==> config.mk <==
export PLATFORM = ihp-sg13g2
export DESIGN_NAME = hazard_ctrl_flat
export DESIGN_NICKNAME = d
export VERILOG_FILES = /design/src/rtl/hazard_pkg.sv /design/src/rtl/hazard_ctrl_if.sv /design/src/rtl/hazard_ctrl_mdu_hold_fsm.sv /design/src/rtl/hazard_ctrl.sv /design/src/flat_wrapper.sv
export SDC_FILE = /design/constraint.sdc
export NUM_CORES = 1
export LEC_CHECK = 0
export ABC_AREA = 0
export BUFFER_PORTS_ARGS = -buffer_cell sg13g2_buf_1
export CAP_MARGIN = 10
export CELL_PAD_IN_SITES_DETAIL_PLACEMENT = 0
export CELL_PAD_IN_SITES_GLOBAL_PLACEMENT = 1
export CORE_ASPECT_RATIO = 1.2
export CORE_MARGIN = 22
export CORE_UTILIZATION = 35
export CTS_BUF_LIST = sg13g2_buf_4 sg13g2_buf_8
export DETAILED_ROUTE_END_ITERATION = 10
export PLACE_DENSITY_LB_ADDON = 0.05
export SLEW_MARGIN = 15
export SYNTH_ARGS = -nofsm -noshare
export SYNTH_HDL_FRONTEND = slang
export SYNTH_HIERARCHICAL = 1
export SYNTH_SLANG_ARGS = --single-unit
==> constraint.sdc <==
create_clock -name clk -period 1.1 [get_ports clk]
set_clock_uncertainty 0.05 [all_clocks]
set_input_delay 0.22 -clock clk [delete_from_list [all_inputs] [get_ports clk]]
set_output_delay 0.22 -clock clk [all_outputs]
set_load 0.02 [all_outputs]
==> src/rtl/hazard_pkg.sv <==
// Shared encodings for the hazard/forwarding controller.
package hazard_pkg;

  // EX operand 3-way mux select encoding
  localparam logic [1:0] FWD_RF  = 2'b00;
  localparam logic [1:0] FWD_WB  = 2'b01;
  localparam logic [1:0] FWD_MEM = 2'b10;

  // MDU hold FSM state encoding
  typedef enum logic [1:0] {
    MDU_IDLE = 2'd0,
    MDU_BUSY = 2'd1,
    MDU_DONE = 2'd2
  } mdu_state_e;

endpackage

==> src/rtl/hazard_ctrl_if.sv <==
// Pipeline <-> hazard controller signal bundle.
interface hazard_ctrl_if #(
  parameter int REG_AW = 5
);
  logic [REG_AW-1:0] rsD, rtD, rsE, rtE;
  logic [REG_AW-1:0] writeregE, writeregM, writeregW;
  logic              regwriteE, regwriteM, regwriteW;
  logic              memtoregE, memtoregM;
  logic              branchD;
  logic              mdu_startE;

  logic [1:0]        forwardAE, forwardBE;
  logic              forwardAD, forwardBD;
  logic              stallF, stallD, stallE;
  logic              flushE;
  logic              mdu_busy, mdu_done;

  // pipeline side
  modport master (
    output rsD, rtD, rsE, rtE, writeregE, writeregM, writeregW,
           regwriteE, regwriteM, regwriteW, memtoregE, memtoregM,
           branchD, mdu_startE,
    input  forwardAE, forwardBE, forwardAD, forwardBD,
           stallF, stallD, stallE, flushE, mdu_busy, mdu_done
  );

  // controller side
  modport slave (
    input  rsD, rtD, rsE, rtE, writeregE, writeregM, writeregW,
           regwriteE, regwriteM, regwriteW, memtoregE, memtoregM,
           branchD, mdu_startE,
    output forwardAE, forwardBE, forwardAD, forwardBD,
           stallF, stallD, stallE, flushE, mdu_busy, mdu_done
  );
endinterface

==> src/rtl/hazard_ctrl_mdu_hold_fsm.sv <==
// Holds the pipeline while the multi-cycle MDU in EX runs.
// Stall covers the start cycle plus MDU_CYCLES busy cycles; the DONE
// cycle releases the hold so EX advances at its end.
module mdu_hold_fsm
  import hazard_pkg::*;
#(
  parameter int MDU_CYCLES = 32
) (
  input  logic clk,
  input  logic rst,
  input  logic start,
  output logic mdustall,
  output logic busy,
  output logic done
);

  localparam int CW = (MDU_CYCLES > 1) ? $clog2(MDU_CYCLES) : 1;
  localparam logic [CW-1:0] CNT_LOAD = CW'(MDU_CYCLES - 1);

  mdu_state_e    state;
  logic [CW-1:0] count;

  // state, counter and registered busy/done flags
  always_ff @(posedge clk or posedge rst) begin
    if (rst) begin
      state <= MDU_IDLE;
      count <= '0;
      busy  <= 1'b0;
      done  <= 1'b0;
    end else begin
      case (state)
        MDU_IDLE: begin
          if (start) begin
            state <= MDU_BUSY;
            count <= CNT_LOAD;
            busy  <= 1'b1;
          end
        end
        MDU_BUSY: begin
          if (count != '0) begin
            count <= count - 1'b1;
          end else begin
            state <= MDU_DONE;
            busy  <= 1'b0;
            done  <= 1'b1;
          end
        end
        MDU_DONE: begin
          // start is still high for the same instruction; ignore it
          state <= MDU_IDLE;
          done  <= 1'b0;
        end
        default: begin
          state <= MDU_IDLE;
          busy  <= 1'b0;
          done  <= 1'b0;
        end
      endcase
    end
  end

  // stall begins in the start cycle itself, before BUSY is entered
  assign mdustall = ~rst & (((state == MDU_IDLE) & start) | (state == MDU_BUSY));

endmodule

==> src/rtl/hazard_ctrl.sv <==
// Hazard detection and forwarding control for the 5-stage pipeline.
module hazard_ctrl
  import hazard_pkg::*;
#(
  parameter int REG_AW     = 5,
  parameter int MDU_CYCLES = 32
) (
  input  logic         clk,
  input  logic         rst,
  hazard_ctrl_if.slave hz
);

  localparam logic [REG_AW-1:0] R0 = '0;

  logic mhit_rsE, mhit_rtE, whit_rsE, whit_rtE;
  logic mhit_rsD, mhit_rtD;
  logic ehit_D, mload_hit_D;
  logic lwstall, brstall, mdustall;
  logic busy, done;

  mdu_hold_fsm #(.MDU_CYCLES(MDU_CYCLES)) u_mdu (
    .clk      (clk),
    .rst      (rst),
    .start    (hz.mdu_startE),
    .mdustall (mdustall),
    .busy     (busy),
    .done     (done)
  );

  // producer matches; register 0 never counts as a producer
  assign mhit_rsE = hz.regwriteM && hz.writeregM != R0 && hz.writeregM == hz.rsE;
  assign mhit_rtE = hz.regwriteM && hz.writeregM != R0 && hz.writeregM == hz.rtE;
  assign whit_rsE = hz.regwriteW && hz.writeregW != R0 && hz.writeregW == hz.rsE;
  assign whit_rtE = hz.regwriteW && hz.writeregW != R0 && hz.writeregW == hz.rtE;
  assign mhit_rsD = hz.regwriteM && hz.writeregM != R0 && hz.writeregM == hz.rsD;
  assign mhit_rtD = hz.regwriteM && hz.writeregM != R0 && hz.writeregM == hz.rtD;

  assign ehit_D      = hz.writeregE != R0 && (hz.writeregE == hz.rsD || hz.writeregE == hz.rtD);
  assign mload_hit_D = hz.writeregM != R0 && (hz.writeregM == hz.rsD || hz.writeregM == hz.rtD);

  assign lwstall = hz.memtoregE && hz.regwriteE && ehit_D;
  assign brstall = hz.branchD && ((hz.regwriteE && ehit_D) || (hz.memtoregM && mload_hit_D));

  // output mux; everything is forced low while reset is held
  always_comb begin
    hz.forwardAE = FWD_RF;
    hz.forwardBE = FWD_RF;
    hz.forwardAD = 1'b0;
    hz.forwardBD = 1'b0;
    hz.stallF    = 1'b0;
    hz.stallD    = 1'b0;
    hz.stallE    = 1'b0;
    hz.flushE    = 1'b0;
    hz.mdu_busy  = 1'b0;
    hz.mdu_done  = 1'b0;
    if (!rst) begin
      // MEM result is newer than WB, so it wins
      if (mhit_rsE)      hz.forwardAE = FWD_MEM;
      else if (whit_rsE) hz.forwardAE = FWD_WB;
      if (mhit_rtE)      hz.forwardBE = FWD_MEM;
      else if (whit_rtE) hz.forwardBE = FWD_WB;
      hz.forwardAD = mhit_rsD;
      hz.forwardBD = mhit_rtD;
      hz.stallF    = lwstall | brstall | mdustall;
      hz.stallD    = lwstall | brstall | mdustall;
      hz.stallE    = mdustall;
      // EX is held, not bubbled, while the MDU owns it
      hz.flushE    = (lwstall | brstall) & ~mdustall;
      hz.mdu_busy  = busy;
      hz.mdu_done  = done;
    end
  end

endmodule
==> src/flat_wrapper.sv <==
// flat-port wrapper written by rule: the top's interface ports become plain ports
module hazard_ctrl_flat import hazard_pkg::*;
#(
  parameter int REG_AW     = 5,
  parameter int MDU_CYCLES = 32
)
  (clk, rst, hz_rsD, hz_rtD, hz_rsE, hz_rtE, hz_writeregE, hz_writeregM, hz_writeregW, hz_regwriteE, hz_regwriteM, hz_regwriteW, hz_memtoregE, hz_memtoregM, hz_branchD, hz_mdu_startE, hz_forwardAE, hz_forwardBE, hz_forwardAD, hz_forwardBD, hz_stallF, hz_stallD, hz_stallE, hz_flushE, hz_mdu_busy, hz_mdu_done);
  hazard_ctrl_if #(.REG_AW(REG_AW)) hz_i ();
  input  logic clk;
  input  logic rst;
  input wire logic [$bits(hz_i.rsD)-1:0] hz_rsD;
  input wire logic [$bits(hz_i.rtD)-1:0] hz_rtD;
  input wire logic [$bits(hz_i.rsE)-1:0] hz_rsE;
  input wire logic [$bits(hz_i.rtE)-1:0] hz_rtE;
  input wire logic [$bits(hz_i.writeregE)-1:0] hz_writeregE;
  input wire logic [$bits(hz_i.writeregM)-1:0] hz_writeregM;
  input wire logic [$bits(hz_i.writeregW)-1:0] hz_writeregW;
  input wire logic [$bits(hz_i.regwriteE)-1:0] hz_regwriteE;
  input wire logic [$bits(hz_i.regwriteM)-1:0] hz_regwriteM;
  input wire logic [$bits(hz_i.regwriteW)-1:0] hz_regwriteW;
  input wire logic [$bits(hz_i.memtoregE)-1:0] hz_memtoregE;
  input wire logic [$bits(hz_i.memtoregM)-1:0] hz_memtoregM;
  input wire logic [$bits(hz_i.branchD)-1:0] hz_branchD;
  input wire logic [$bits(hz_i.mdu_startE)-1:0] hz_mdu_startE;
  output wire logic [$bits(hz_i.forwardAE)-1:0] hz_forwardAE;
  output wire logic [$bits(hz_i.forwardBE)-1:0] hz_forwardBE;
  output wire logic [$bits(hz_i.forwardAD)-1:0] hz_forwardAD;
  output wire logic [$bits(hz_i.forwardBD)-1:0] hz_forwardBD;
  output wire logic [$bits(hz_i.stallF)-1:0] hz_stallF;
  output wire logic [$bits(hz_i.stallD)-1:0] hz_stallD;
  output wire logic [$bits(hz_i.stallE)-1:0] hz_stallE;
  output wire logic [$bits(hz_i.flushE)-1:0] hz_flushE;
  output wire logic [$bits(hz_i.mdu_busy)-1:0] hz_mdu_busy;
  output wire logic [$bits(hz_i.mdu_done)-1:0] hz_mdu_done;
  assign hz_i.rsD = hz_rsD;
  assign hz_i.rtD = hz_rtD;
  assign hz_i.rsE = hz_rsE;
  assign hz_i.rtE = hz_rtE;
  assign hz_i.writeregE = hz_writeregE;
  assign hz_i.writeregM = hz_writeregM;
  assign hz_i.writeregW = hz_writeregW;
  assign hz_i.regwriteE = hz_regwriteE;
  assign hz_i.regwriteM = hz_regwriteM;
  assign hz_i.regwriteW = hz_regwriteW;
  assign hz_i.memtoregE = hz_memtoregE;
  assign hz_i.memtoregM = hz_memtoregM;
  assign hz_i.branchD = hz_branchD;
  assign hz_i.mdu_startE = hz_mdu_startE;
  assign hz_forwardAE = hz_i.forwardAE;
  assign hz_forwardBE = hz_i.forwardBE;
  assign hz_forwardAD = hz_i.forwardAD;
  assign hz_forwardBD = hz_i.forwardBD;
  assign hz_stallF = hz_i.stallF;
  assign hz_stallD = hz_i.stallD;
  assign hz_stallE = hz_i.stallE;
  assign hz_flushE = hz_i.flushE;
  assign hz_mdu_busy = hz_i.mdu_busy;
  assign hz_mdu_done = hz_i.mdu_done;
  hazard_ctrl #(.REG_AW(REG_AW), .MDU_CYCLES(MDU_CYCLES)) u_core (.clk(clk), .rst(rst), .hz(hz_i));
endmodule
==> impl_metrics.yaml, run 1 <==
outcome:
  status: "complete, but fails checks"
  violations: "setup timing"
timing:
  tightest_slew_ps: 221
  timing.final.crit_share_pct: 118
  slew_headroom_pct: 91.2
  rsz0062_at_grt: "true"
  drv_fanout: 0
  period_needed_ps: 1290
  setup_ws_ps: -194
  fin_setup_tns_ps: -1400
  setup-violations-final: 9
  drv_slew: 0
  max_freq_mhz: 773
  finalHoldViolCount: 0
drt:
  wl_um: 5460
  drtAntennaViolNets: 0
  vias: 1187
  drt_iter0_drc: 93
  firstDrtPassIters: 4
  via_per_inst: 5.30
  wl_per_cell_um: 24.4
  post-route-drc-count: 0
clock_network:
  cts_sinks: 9
  clk_pin_slew_ps: 40
  cts_inserted_buffers: 3
  cts_max_level: 1
  clock_path_buffers: 2
  clkLatencyLatePin_ps: 170
  cts_tree: "done"
  cts-root-buf: "buf_4"
logic_synthesis:
  ys_seq_elements: 9
  synth_cell_type_count: 26
  yosysSeqAreaShare_pct: 23.9
  yosys_warnings: 5
  avgSynthCellArea_um2: 14.3
  syn_nets: 173
  netlist_area_mm2: 0.00184
  synthCells: 129
global_routing:
  grt_pass1_vias: 1295
  track_usage_pct: 5.55
  antenna_found_initial: 0
  grt_pass1_wl_um: 8400
  grt_max_degree: 9
  grt-ovfl-total: 0
floorplan:
  dieArea_mm2: 0.0136
  start_util_pct: 37.0
  coreArea_mm2: 0.00497
  nWellTaps: 0
  rows: 20
  fp.dieH_um: 123
  die_w_um: 110
  io_pins: 56
critical_path:
  path_max_fanout: 4
  cp-end-kind: "output port"
  start_kind: "input pin"
  crit_type: "in -> out"
  cp_data_required_time_ps: 830
  critPathArrivalTime_ps: 1020
pwr:
  pwr-share-clk_pct: 12.3
  power_uw: 1470
  combPwrFrac_pct: 38.6
  irDropWorstVdd_mv: 13.0
  p_leak_uw: 0.149
  internal_power_uw: 1040
  swShare_pct: 29.4
  p_per_area_mw_per_mm2: 516
  seq_power_share_pct: 49.0
  p_switching_uw: 433
finish:
  nets: 269
  drive_above_1_share_pct: 20.5
  n_antenna_cell: 0
  multi_input_area_mm2: 0.00138
  stdcell_count: 224
  fillCellCount: 302
  fin_util_pct: 57.3
  area_growth_pct: 54.7
  seq_area_um2: 443
run:
  drv_cap: 0
placement:
  dp_slack_ps: -299
  place_congestion: 0.557
  dpl.hpwl_um: 4720
  dp_cells: 219
  io_buffers: 55
hold_path:
  worstHoldPathType: "reg -> reg"
sequential cells by signal, summed over array words and instances (netlist names):
register            flops
u_core/u_mdu/count      5
u_core/u_mdu/busy       1
u_core/u_mdu/done       1
u_core/u_mdu/state      2
path summary, 6_finish.rpt:
check	from	to	cells after the start	slack, ps
max	hz_writeregM[1]	hz_stallF	8	-190
min	u_core/u_mdu/state[0]$_DFFE_PP0P_	u_core/u_mdu/count[0]$_DFFE_PP0P_	1	240
max reg2reg	u_core/u_mdu/state[1]$_DFFE_PP0P_	u_core/u_mdu/done$_DFFE_PP0P_	5	130
min reg2reg	u_core/u_mdu/state[0]$_DFFE_PP0P_	u_core/u_mdu/count[0]$_DFFE_PP0P_	1	240
max in group asynchronous	rst	u_core/u_mdu/count[0]$_DFFE_PP0P_	5	320
min in group asynchronous	rst	u_core/u_mdu/done$_DFFE_PP0P_	4	480
worst max-delay path, cell delays in order:
cell and delay (ps):
buf_16 60, nor4_2 150, nor2b_2 140, buf_1 70, or3_2 70, a21o_1 90
nand3_1 90, buf_2 130
metal layers:
metal / track usage [%] / vias up / routed length, µm
Metal4: 0 / 0 / 102
Metal5: 0 / - / 0
Metal1: - / 646 / -
Metal2: 15.4 / 521 / 3190
Metal3: 7.79 / 20 / 2170
Yosys cell counts, drive strengths merged:
| master | n | share of area (%) |
|---|---|---|
| or3 | 3 | 2.3 |
| a22oi | 1 | 0.59 |
| nor4 | 7 | 7.1 |
| dfrbpq | 9 | 24 |
| nor2 | 1 | 0.39 |
| a21o | 3 | 2.1 |
| nor3 | 9 | 4.8 |
| nand2 | 4 | 1.6 |
| xor2 | 24 | 19 |
| buf | 2 | 0.89 |
| xnor2 | 16 | 13 |
| or4 | 4 | 3.2 |
| o21ai | 14 | 6.9 |
| nor2b | 8 | 4.1 |
| nand2b | 2 | 1.3 |
| or2 | 2 | 1.1 |
| a21oi | 3 | 1.5 |
| inv | 8 | 2.4 |
| nand3 | 9 | 4.4 |
power groups by stage:
stage | Clock, µW | Combinational, µW | Sequential (µW)
CTS | 183 | 565 | 718
floorplan | 0 | 328 | 711
detailed placement | 0 | 519 | 723
global route | 194 | 625 | 737
global placement | 0 | 508 | 717
finish | 181 | 568 | 720
final cells by class:
cell class | count | area share [%]
Inverter | 8 | 1.53
Sequential cell | 9 | 15.5
Clock buffer | 3 | 1.53
Multi-Input combinational cell | 110 | 48.4
Clock inverter | 1 | 0.191
Timing Repair Buffer | 93 | 32.8
placed cells by master (no fill, tap or decap), types with 5 or more instances in the layout:
master	n
inv_1	9
nor4_2	5
xnor2_1	16
nor2b_1	6
xor2_1	24
buf_4	5
buf_2	15
buf_1	68
nor3_2	5
o21ai_1	14
nand3_1	9
dfrbpq_1	8
kinds of logic after synthesis:
| kind of cell | Yosys count | synth area share, % |
|---|---|---|
| AND/OR/NAND/NOR | 49 | 30.2 |
| buffers and inverters | 10 | 3.25 |
| XOR/XNOR | 40 | 31.5 |
| flip-flops | 9 | 23.9 |
| AO/OA/AOI/OAI | 21 | 11.0 |
stage by stage:
step	instance area, µm²	hold WS, ps
after global routing	2850	272
after CTS	2810	269
after global placement	2500	243
after floorplan	1850	232
final	2850	244
after detailed placement	2500	257
timing repair:
action / 4_1_cts / 5_1_grt
gates resized for setup: 36 / 8
endpoints found under the setup margin: 10 / 10
hold buffers: 0 / 0
cloned: 0 / 0
pin swaps: 7 / 11
setup buffers: 0 / 2
hold endpoints to repair: 0 / 0
No activity file was read; power rests on OpenSTA's default activity.
==> run 2: changes to the inputs <==
CORE_UTILIZATION = 30   (was 35)
SLEW_MARGIN = unset   (was 15)
==> impl_metrics.yaml, run 2 (same netlist as run 1, synthesis figures left out) <==
outcome:
  status: "complete, but fails checks"
  violations: "setup timing"
floorplan:
  start_util_pct: 31.2
  coreArea_mm2: 0.00591
  nWellTaps: 0
  die_w_um: 116
  fp.dieH_um: 130
  dieArea_mm2: 0.0150
  io_pins: 56
  rows: 22
timing:
  period_needed_ps: 1280
  tightest_slew_ps: 228
  rsz0062_at_grt: "true"
  slew_headroom_pct: 90.9
  drv_fanout: 0
  finalHoldViolCount: 0
  setup_ws_ps: -183
  drv_slew: 0
  fin_setup_tns_ps: -1310
  setup-violations-final: 9
  timing.final.crit_share_pct: 117
  max_freq_mhz: 779
finish:
  area_growth_pct: 51.5
  largest-register: "u_core/u_mdu/count"
  n_antenna_cell: 0
  largestRegisters: "u_core/u_mdu/count (5), u_core/u_mdu/state (2)"
  layout_commonest_cell: "buf_1"
  layout_common_cells: "buf_1 (67), xor2_1 (24), xnor2_1 (16), buf_2 (15), o21ai_1 (14)"
  drive_above_1_share_pct: 19.9
  largest_reg_flops: 5
  nets: 266
critical_path:
  cp-end-kind: "output port"
  cp_slowest_stage_delay_ps: 140
  start_kind: "input pin"
  critPathArrivalTime_ps: 1010
  crit_type: "in -> out"
  crit_slowest_cell: "nor2b_2"
  cp_data_required_time_ps: 830
  path_max_fanout: 4
  r2r_slack_ps: 80
  cp_cell_sequence: "buf_16 -> nor4_2 -> nor2b_2 -> buf_1 -> or3_2 -> a21o_1 -> nand3_1 -> buf_2"
drt:
  post-route-drc-count: 0
  dr_wl_metal4_um: 72
  drt_iter0_drc: 44
  vias: 1154
  firstDrtPassIters: 4
  via_per_inst: 5.22
  drtAntennaViolNets: 0
  wl_per_cell_um: 23.4
  metal3_length_um: 1830
  wl_um: 5160
  wl_metal2_um: 3260
clock_network:
  cts_tree: "done"
  cts-root-buf: "buf_4"
  cts_max_level: 1
  clkLatencyLatePin_ps: 170
  cts_hold_buf: 0
  cts_inserted_buffers: 3
  clock_path_buffers: 2
  clk_pin_slew_ps: 40
  cts_sinks: 9
hold_path:
  worstHoldPathType: "reg -> reg"
global_routing:
  antenna_found_initial: 0
  track_usage_pct: 4.66
  grt_pass1_vias: 1186
  grt-ovfl-total: 0
  grt_pass1_wl_um: 7760
  grt_max_degree: 9
placement:
  dpl.hpwl_um: 4540
  io_buffers: 55
  place_congestion: 0.551
pwr:
  irDropWorstVdd_mv: 1.57
  p_per_area_mw_per_mm2: 520
  p_leak_uw: 0.205
  power_uw: 1450
run:
  drv_cap: 0
==> run 2: repair_timing <==
action / 4_1_cts / 5_1_grt
setup buffers: 2 / 0
cloned: 0 / 0
pin swaps: 9 / 6
setup endpoints to repair: 10 / 10
gates resized for setup: 32 / 6
==> run 2: worst paths after layout <==
| path | start | endpoint | depth (start not counted) |
|---|---|---|---|
| setup / recovery | hz_writeregM[2] | hz_stallF | 8 |
| hold / removal | u_core/u_mdu/state[0]$_DFFE_PP0P_ | u_core/u_mdu/state[0]$_DFFE_PP0P_ | 1 |
| setup reg to reg | u_core/u_mdu/count[0]$_DFFE_PP0P_ | u_core/u_mdu/count[1]$_DFFE_PP0P_ | 4 |
| hold reg to reg | u_core/u_mdu/state[0]$_DFFE_PP0P_ | u_core/u_mdu/state[0]$_DFFE_PP0P_ | 1 |
| max in group asynchronous | rst | u_core/u_mdu/count[3]$_DFFE_PP0P_ | 4 |
| min in group asynchronous | rst | u_core/u_mdu/done$_DFFE_PP0P_ | 3 |
==> run 2: metal layers <==
metal   vias up  part of all wire [%]  GRT usage (%)
Metal1      640                     -              -
Metal2      497                    63           13.7
Metal3       17                    35           5.93
Metal4        0                   1.4              0
Metal5        -                     0              0
==> run 2: cell type report <==
| type | instances | area, µm² |
|---|---|---|
| clock inverter | 1 | 5.44 |
| timing repair buffer | 90 | 876 |
| sequential | 9 | 443 |
| multi-input combinational | 110 | 1380 |
| inverter | 8 | 43.5 |
| clock buffer | 3 | 43.5 |
| fill | 396 | 3120 |
==> run 2: where the power goes <==
part / switching [µW] / internal [µW]
registers: 85.1 / 641
logic: 266 / 282
clock network: 74.0 / 103
==> run 2: per-stage QoR <==
stage	setup slack, ps	hold WS, ps	util, %	std cells	area (µm²)
floorplan	-117	232	-	129	1850
global placement	-259	247	41.9	215	2470
detailed placement	-286	250	41.9	215	2470
CTS	-176	264	46.0	221	2720
global route	-246	260	47.2	221	2790
finish	-183	244	47.2	221	2790
==> run 2: worst max-delay path: cells and delay by family <==
| kind | cells | cell delay, ps |
|---|---|---|
| AND/OR/NAND/NOR | 4 | 440 |
| buffers and inverters | 3 | 260 |
| AO/OA/AOI/OAI | 1 | 90 |
